<file path="src/rtl/clkdiv_calib_pkg.sv">
// Shared types and helpers for the CLKDIV/IDES8 word-alignment controller.
package clkdiv_calib_pkg;

  typedef enum logic [2:0] {
    StHold,
    StSettle,
    StCheck,
    StSlip,
    StSlipWait,
    StLocked,
    StFail
  } state_e;

  localparam logic [7:0] TrainDefault = 8'hB4;

  // Width of the shared down-timer: holds any load value up to max(a, b, c) - 1.
  function automatic int unsigned timer_width(int unsigned a, int unsigned b, int unsigned c);
    int unsigned m;
    m = a;
    if (b > m) m = b;
    if (c > m) m = c;
    return (m < 2) ? 1 : $clog2(m);
  endfunction

endpackage

</file>
<file path="src/rtl/clkdiv_calib_ctrl_if.sv">
// Word input, restart request and CLKDIV control/status outputs of the alignment controller.
interface clkdiv_calib_ctrl_if #(
  parameter int unsigned W  = 8,
  parameter int unsigned SW = 3
);

  logic [W-1:0]  word_in;
  logic          word_valid;
  logic          realign;
  logic          clkdiv_resetn;
  logic          calib;
  logic          locked;
  logic          fail;
  logic [SW-1:0] slip_cnt;

  // master: the controller; slave: the deserialiser/system side.
  modport master (
    input  word_in, word_valid, realign,
    output clkdiv_resetn, calib, locked, fail, slip_cnt
  );

  modport slave (
    output word_in, word_valid, realign,
    input  clkdiv_resetn, calib, locked, fail, slip_cnt
  );

endinterface

</file>
<file path="src/rtl/cal_timer.sv">
// Loadable down-counter that stops at zero; load wins over counting.
module cal_timer #(
  parameter int unsigned     Width    = 5,
  parameter logic [Width-1:0] ResetVal = '0
) (
  input  logic             clk_i,
  input  logic             rst_ni,
  input  logic             load_i,
  input  logic [Width-1:0] load_val_i,
  output logic             zero_o
);

  logic [Width-1:0] cnt_q, cnt_d;

  always_comb begin
    cnt_d = cnt_q;
    if (load_i) begin
      cnt_d = load_val_i;
    end else if (cnt_q != '0) begin
      cnt_d = cnt_q - 1'b1;
    end
  end

  always_ff @(posedge clk_i or negedge rst_ni) begin
    if (!rst_ni) begin
      cnt_q <= ResetVal;
    end else begin
      cnt_q <= cnt_d;
    end
  end

  assign zero_o = (cnt_q == '0);

endmodule

</file>
<file path="src/rtl/clkdiv_calib_ctrl.sv">
// Holds the CLKDIV in reset, releases it, then bit-slips via calib until the training word
// is seen MATCH_CNT times in a row or the slip budget is spent.
module clkdiv_calib_ctrl
  import clkdiv_calib_pkg::*;
#(
  parameter int unsigned     DIV       = 8,
  parameter logic [DIV-1:0]  TRAIN     = DIV'(TrainDefault),
  parameter int unsigned     RST_HOLD  = 16,
  parameter int unsigned     SETTLE    = 32,
  parameter int unsigned     SLIP_WAIT = 16,
  parameter int unsigned     MATCH_CNT = 4,
  parameter int unsigned     MAX_SLIP  = DIV - 1
) (
  input  logic                clkin,
  input  logic                resetn,
  clkdiv_calib_ctrl_if.master bus
);

  localparam int unsigned TW = timer_width(RST_HOLD, SETTLE, SLIP_WAIT);
  localparam int unsigned SW = (MAX_SLIP > 0) ? $clog2(MAX_SLIP + 1) : 1;
  localparam int unsigned MW = $clog2(MATCH_CNT + 1);

  state_e          state_q, state_d;
  logic [MW-1:0]   match_q, match_d;
  logic [SW-1:0]   slip_q, slip_d;
  logic            rstn_q, calib_q, locked_q, fail_q;
  logic            tmr_load;
  logic [TW-1:0]   tmr_val;
  logic            tmr_zero;

  cal_timer #(
    .Width    (TW),
    .ResetVal (TW'(RST_HOLD - 1))
  ) u_timer (
    .clk_i      (clkin),
    .rst_ni     (resetn),
    .load_i     (tmr_load),
    .load_val_i (tmr_val),
    .zero_o     (tmr_zero)
  );

  always_comb begin
    state_d  = state_q;
    match_d  = match_q;
    slip_d   = slip_q;
    tmr_load = 1'b0;
    tmr_val  = TW'(RST_HOLD - 1);
    if (bus.realign) begin
      state_d  = StHold;
      match_d  = '0;
      slip_d   = '0;
      tmr_load = 1'b1;
    end else begin
      case (state_q)
        StHold: begin
          if (tmr_zero) begin
            state_d  = StSettle;
            tmr_load = 1'b1;
            tmr_val  = TW'(SETTLE - 1);
          end
        end
        StSettle: begin
          if (tmr_zero) begin
            state_d = StCheck;
            match_d = '0;
          end
        end
        StCheck: begin
          if (bus.word_valid) begin
            if (bus.word_in == TRAIN) begin
              if (match_q != MW'(MATCH_CNT)) match_d = match_q + 1'b1;
              if (match_q == MW'(MATCH_CNT - 1)) state_d = StLocked;
            end else if (slip_q == SW'(MAX_SLIP)) begin
              state_d = StFail;
            end else begin
              state_d = StSlip;
            end
          end
        end
        StSlip: begin
          state_d  = StSlipWait;
          slip_d   = slip_q + 1'b1;
          match_d  = '0;
          tmr_load = 1'b1;
          tmr_val  = TW'(SLIP_WAIT - 1);
        end
        StSlipWait: begin
          if (tmr_zero) state_d = StCheck;
        end
        StLocked, StFail: begin
        end
        default: state_d = StHold;
      endcase
    end
  end

  // Outputs are decoded from the next state so each one is a plain register.
  always_ff @(posedge clkin or negedge resetn) begin
    if (!resetn) begin
      state_q  <= StHold;
      match_q  <= '0;
      slip_q   <= '0;
      rstn_q   <= 1'b0;
      calib_q  <= 1'b0;
      locked_q <= 1'b0;
      fail_q   <= 1'b0;
    end else begin
      state_q  <= state_d;
      match_q  <= match_d;
      slip_q   <= slip_d;
      rstn_q   <= (state_d != StHold);
      calib_q  <= (state_d == StSlip);
      locked_q <= (state_d == StLocked);
      fail_q   <= (state_d == StFail);
    end
  end

  assign bus.clkdiv_resetn = rstn_q;
  assign bus.calib         = calib_q;
  assign bus.locked        = locked_q;
  assign bus.fail          = fail_q;
  assign bus.slip_cnt      = slip_q;

endmodule
</file>
<file path="src/flat_wrapper.sv">
// flat-port wrapper written by rule: the top's interface ports become plain ports
module clkdiv_calib_ctrl_flat import clkdiv_calib_pkg::*;
#(
  parameter int unsigned     DIV       = 8,
  parameter logic [DIV-1:0]  TRAIN     = DIV'(TrainDefault),
  parameter int unsigned     RST_HOLD  = 16,
  parameter int unsigned     SETTLE    = 32,
  parameter int unsigned     SLIP_WAIT = 16,
  parameter int unsigned     MATCH_CNT = 4,
  parameter int unsigned     MAX_SLIP  = DIV - 1
)
  (clkin, resetn, bus_word_in, bus_word_valid, bus_realign, bus_clkdiv_resetn, bus_calib, bus_locked, bus_fail, bus_slip_cnt);
  clkdiv_calib_ctrl_if bus_i ();
  input  logic clkin;
  input  logic resetn;
  input wire logic [$bits(bus_i.word_in)-1:0] bus_word_in;
  input wire logic [$bits(bus_i.word_valid)-1:0] bus_word_valid;
  input wire logic [$bits(bus_i.realign)-1:0] bus_realign;
  output wire logic [$bits(bus_i.clkdiv_resetn)-1:0] bus_clkdiv_resetn;
  output wire logic [$bits(bus_i.calib)-1:0] bus_calib;
  output wire logic [$bits(bus_i.locked)-1:0] bus_locked;
  output wire logic [$bits(bus_i.fail)-1:0] bus_fail;
  output wire logic [$bits(bus_i.slip_cnt)-1:0] bus_slip_cnt;
  assign bus_i.word_in = bus_word_in;
  assign bus_i.word_valid = bus_word_valid;
  assign bus_i.realign = bus_realign;
  assign bus_clkdiv_resetn = bus_i.clkdiv_resetn;
  assign bus_calib = bus_i.calib;
  assign bus_locked = bus_i.locked;
  assign bus_fail = bus_i.fail;
  assign bus_slip_cnt = bus_i.slip_cnt;
  clkdiv_calib_ctrl #(.DIV(DIV), .TRAIN(TRAIN), .RST_HOLD(RST_HOLD), .SETTLE(SETTLE), .SLIP_WAIT(SLIP_WAIT), .MATCH_CNT(MATCH_CNT), .MAX_SLIP(MAX_SLIP)) u_core (.clkin(clkin), .resetn(resetn), .bus(bus_i));
endmodule
</file>
<file path="config.mk">
export PLATFORM = ihp-sg13g2
export DESIGN_NAME = clkdiv_calib_ctrl_flat
export DESIGN_NICKNAME = d
export VERILOG_FILES = /design/src/rtl/clkdiv_calib_pkg.sv /design/src/rtl/clkdiv_calib_ctrl_if.sv /design/src/rtl/cal_timer.sv /design/src/rtl/clkdiv_calib_ctrl.sv /design/src/flat_wrapper.sv
export SDC_FILE = /design/constraint.sdc
export NUM_CORES = 1
export LEC_CHECK = 0
export BUFFER_PORTS_ARGS = -buffer_cell sg13g2_buf_2
export CORE_AREA = 18 18 81 84
export DETAILED_ROUTE_END_ITERATION = 12
export DIE_AREA = 0 0 99 102
export PLACE_DENSITY = 0.7
export SETUP_SLACK_MARGIN = 0.02
export SYNTH_ARGS = -nofsm -noshare
export SYNTH_HDL_FRONTEND = slang
export SYNTH_SLANG_ARGS = --single-unit
</file>
<file path="constraint.sdc">
create_clock -name clkin -period 1.1 [get_ports clkin]
set_input_delay 0.055 -clock clkin [delete_from_list [all_inputs] [get_ports clkin]]
set_output_delay 0.055 -clock clkin [all_outputs]
set_load 0.005 [all_outputs]
</file>
==> metrics <==
nets@finish=170; HP Start=bus_realign; worst hold path type=input pin to flip-flop; Max Slew Vio Count=0; pins over their fanout limit=0; # hold bufs at CTS=0; worst flop-to-flop path endpoint=u_core.bus.clkdiv_resetn$_DFF_PN0_; drc violations=0; yosys warns=1; PwrDens=557.5 mW/mm^2; Metal4 WL=182 um; xor/xnor share of the synthesized area=3.223%; antenna violations before repair=0; Longest Clk Path Bufs=2; clock slew at reported path FFs=0.07 ns; Ant. Diodes=0; crit-path max FO=5; Fill cells=255; Post-Syn Instances=116; crit path max-delay cell type=dfrbpq_2; outcome=completed; period utilization=99.46%; Reg area=889.1 um^2; post-synthesis simple-gate area fraction=29.41%; row count=17; wirelength, routed=3671 um; Clk Latency, worst-skew pair=0.19 ns; RSZ-0062 raised after global routing=true; final setup fails=0; total track usage=5.444%; Syn-to-layout area delta=21.25%; CTS root buf=buf_2; Yosys top cell area share=48.94%; Num CTS Buffers=5; Sink Count=18; fin util=54.48%; TritonCTS clock tree=built; Critical Path, Cell by Cell=nand4_1 -> buf_2 -> buf_1 -> nor3_2 -> o21ai_1 -> a22oi_1 -> a21oi_1; top-count cell post-synth=dfrbpq_1; largest net degree at the start of global routing=9; Setup TNS Final=0 ns; LEAKAGE=117.8 nW; Via density=6.019; share of layout cells above drive strength 1=24.05%; reg2reg setup slack=0.006 ns; FMAX=914.0 MHz; ys flop type=dfrbpq_1; Compound-Gate Fraction of Synth Area=13.19%; minimum clock period=1.094 ns; Critical Path Sink Type=flip-flop; Hold Path Depth=2; Starting Density=44.93%; WHS Endpoint=u_core.bus.clkdiv_resetn$_DFF_PN0_; Final Skew=0.01525 ns; FF-to-FF path depth=7; top post-synthesis cells by area=dfrbpq_1, nor2_1, o21ai_1; Synth area leader=dfrbpq_1; Die Y=102 um; Reg2Reg Launch Point=u_core.u_timer.cnt_q[2]$_DFFE_PN1P_; max incr delay on CP=0.20 ns; Worst EP arrival=1.17 ns; Congestion Overflow GR=0; Max Cap Viol=0; area occupied by multi-input gates=892.7 um^2; Synth cell types=28; Final ANT Viol Nets=0; post-synthesis mux area share=2.115%; H-tree depth=2; WP data required=1.18 ns; Seq/Total Area, Yosys=48.94%; first-pass detailed-route iteration total=4; Worst VDD drop=2383 uV; wire per inst=23.23 um; initial DRC count=121; Setup CP Type=flip-flop to flip-flop; combinational family with the most area after synthesis=simple AND/OR/NAND/NOR gates; Max-slew headroom=90.10%; Finished Layout Cells=158; area of the core=0.004010 mm^2; IO Count=19; Port Buffers=18; Cell Area, Synth=0.001802 mm^2; Final Hold Vio Count=0; Detailed Place HPWL=2741 um; TAP cells=0; Metal2 wire length=1946 um; average size of a mapped cell=15.53 um^2; DR WL Metal3=1541 um; Worst Tran Pin Value=0.2483 ns; Synth top cells by count=dfrbpq_1, nor2_1, o21ai_1, a21oi_1; placed cell count=141; Seq cells post-synth=18; Worst setup SP type=flip-flop; die area=0.01010 mm^2; number of global-route vias before repair=903; first-pass GRT wire length=5904 um; routed via count=951; Synthesized Nets=128; Die W=99 um; Placer Congestion=0.5702
-- power breakdown --
group	switching (W)	total, W	internal [W]
logic	0.0000349	0.0000625	0.0000275
registers	0.00000521	0.000898	0.000892
clock network	0.000161	0.000258	0.0000963
-- worst max path at each step --
stage,startpoint,end,slack (ns),cells past startpoint
floorplan,u_core.u_timer.cnt_q[1]$_DFFE_PN1P_,u_core.match_q[0]$_DFFE_PN0P_,0.1,6
global placement,u_core.u_timer.cnt_q[3]$_DFFE_PN1P_,u_core.u_timer.cnt_q[2]$_DFFE_PN1P_,0.03,6
detailed placement,u_core.u_timer.cnt_q[3]$_DFFE_PN1P_,u_core.u_timer.cnt_q[2]$_DFFE_PN1P_,-0.05,6
CTS,u_core.u_timer.cnt_q[3]$_DFFE_PN1P_,u_core.match_q[2]$_DFFE_PN0P_,0.03,7
global route,u_core.u_timer.cnt_q[3]$_DFFE_PN1P_,u_core.match_q[2]$_DFFE_PN0P_,-0.11,7
finish,u_core.u_timer.cnt_q[2]$_DFFE_PN1P_,u_core.bus.clkdiv_resetn$_DFF_PN0_,0.006,7
-- worst max-delay path, delay by kind of cell (launching register included) --
family	cells	cell delay (ns)
buffers and inverters	2	0.22
and+or+nand+nor	2	0.23
DFF	1	0.20
AOI/OAI and AO/OA	3	0.36
-- placed cells by master (no fill, tap or decap), types with 3 or more instances in the layout --
cell type	count
buf_1	19
buf_2	25
or2_1	3
o21ai_1	11
nor2b_1	6
xor2_1	3
nor2_1	13
nor3_1	5
nand3_1	5
nand2_1	7
inv_1	7
dfrbpq_1	14
nand2b_1	3
a21oi_1	8
dfrbpq_2	4
and2_1	3
-- metal layers --
layer	vias to the layer above	share of wire, %	global-route usage [%]
Metal2	426	53	14.86
Metal4	0	5.0	0
Metal3	30	42	7.655
Metal1	495	-	-
Metal5	-	0	0
-- cells by family after synthesis --
family,count (synthesis)
buf+inv,9
simple gates,58
compound gates,25
mux,2
xor+xnor,4
flops,18
-- sequential cells by signal, indices dropped and copies added (netlist names) --
register	count
u_core.bus.calib	1
u_core.state_q	3
u_core.bus.clkdiv_resetn	1
u_core.bus.fail	1
u_core.bus.locked	1
u_core.match_q	3
u_core.u_timer.cnt_q	5
u_core.bus.slip_cnt	3
-- cell type report --
| class | count | share of cell area [%] |
|---|---|---|
| Clock buffer | 5 | 2.076 |
| Clock inverter | 2 | 0.4983 |
| Inverter | 5 | 1.246 |
| Multi-Input combinational cell | 89 | 40.86 |
| Sequential cell | 18 | 40.70 |
| Timing Repair Buffer | 39 | 14.62 |
-- stage by stage --
step / worst slack (ns) / area (um^2) / hold slack [ns] / total power [W]
2_1_floorplan: 0.09657 / 1802 / 0.1137 / 0.0009366
3_3_place_gp: 0.02611 / 2018 / 0.2382 / 0.0009686
3_5_place_dp: -0.04814 / 2018 / 0.2396 / 0.0009711
4_1_cts: 0.02744 / 2121 / 0.02139 / 0.001217
5_1_grt: -0.1129 / 2185 / 0.02216 / 0.001259
6_report: 0.005918 / 2185 / 0.02841 / 0.001218
-- what timing repair did --
action                     in CTS  in global routing
setup endpoints to repair       8                 14
cloned                          0                  0
pin swaps                       2                  6
setup buffers                   5                  5
resized for setup               2                  7
(Power assumes the default switching activity.)
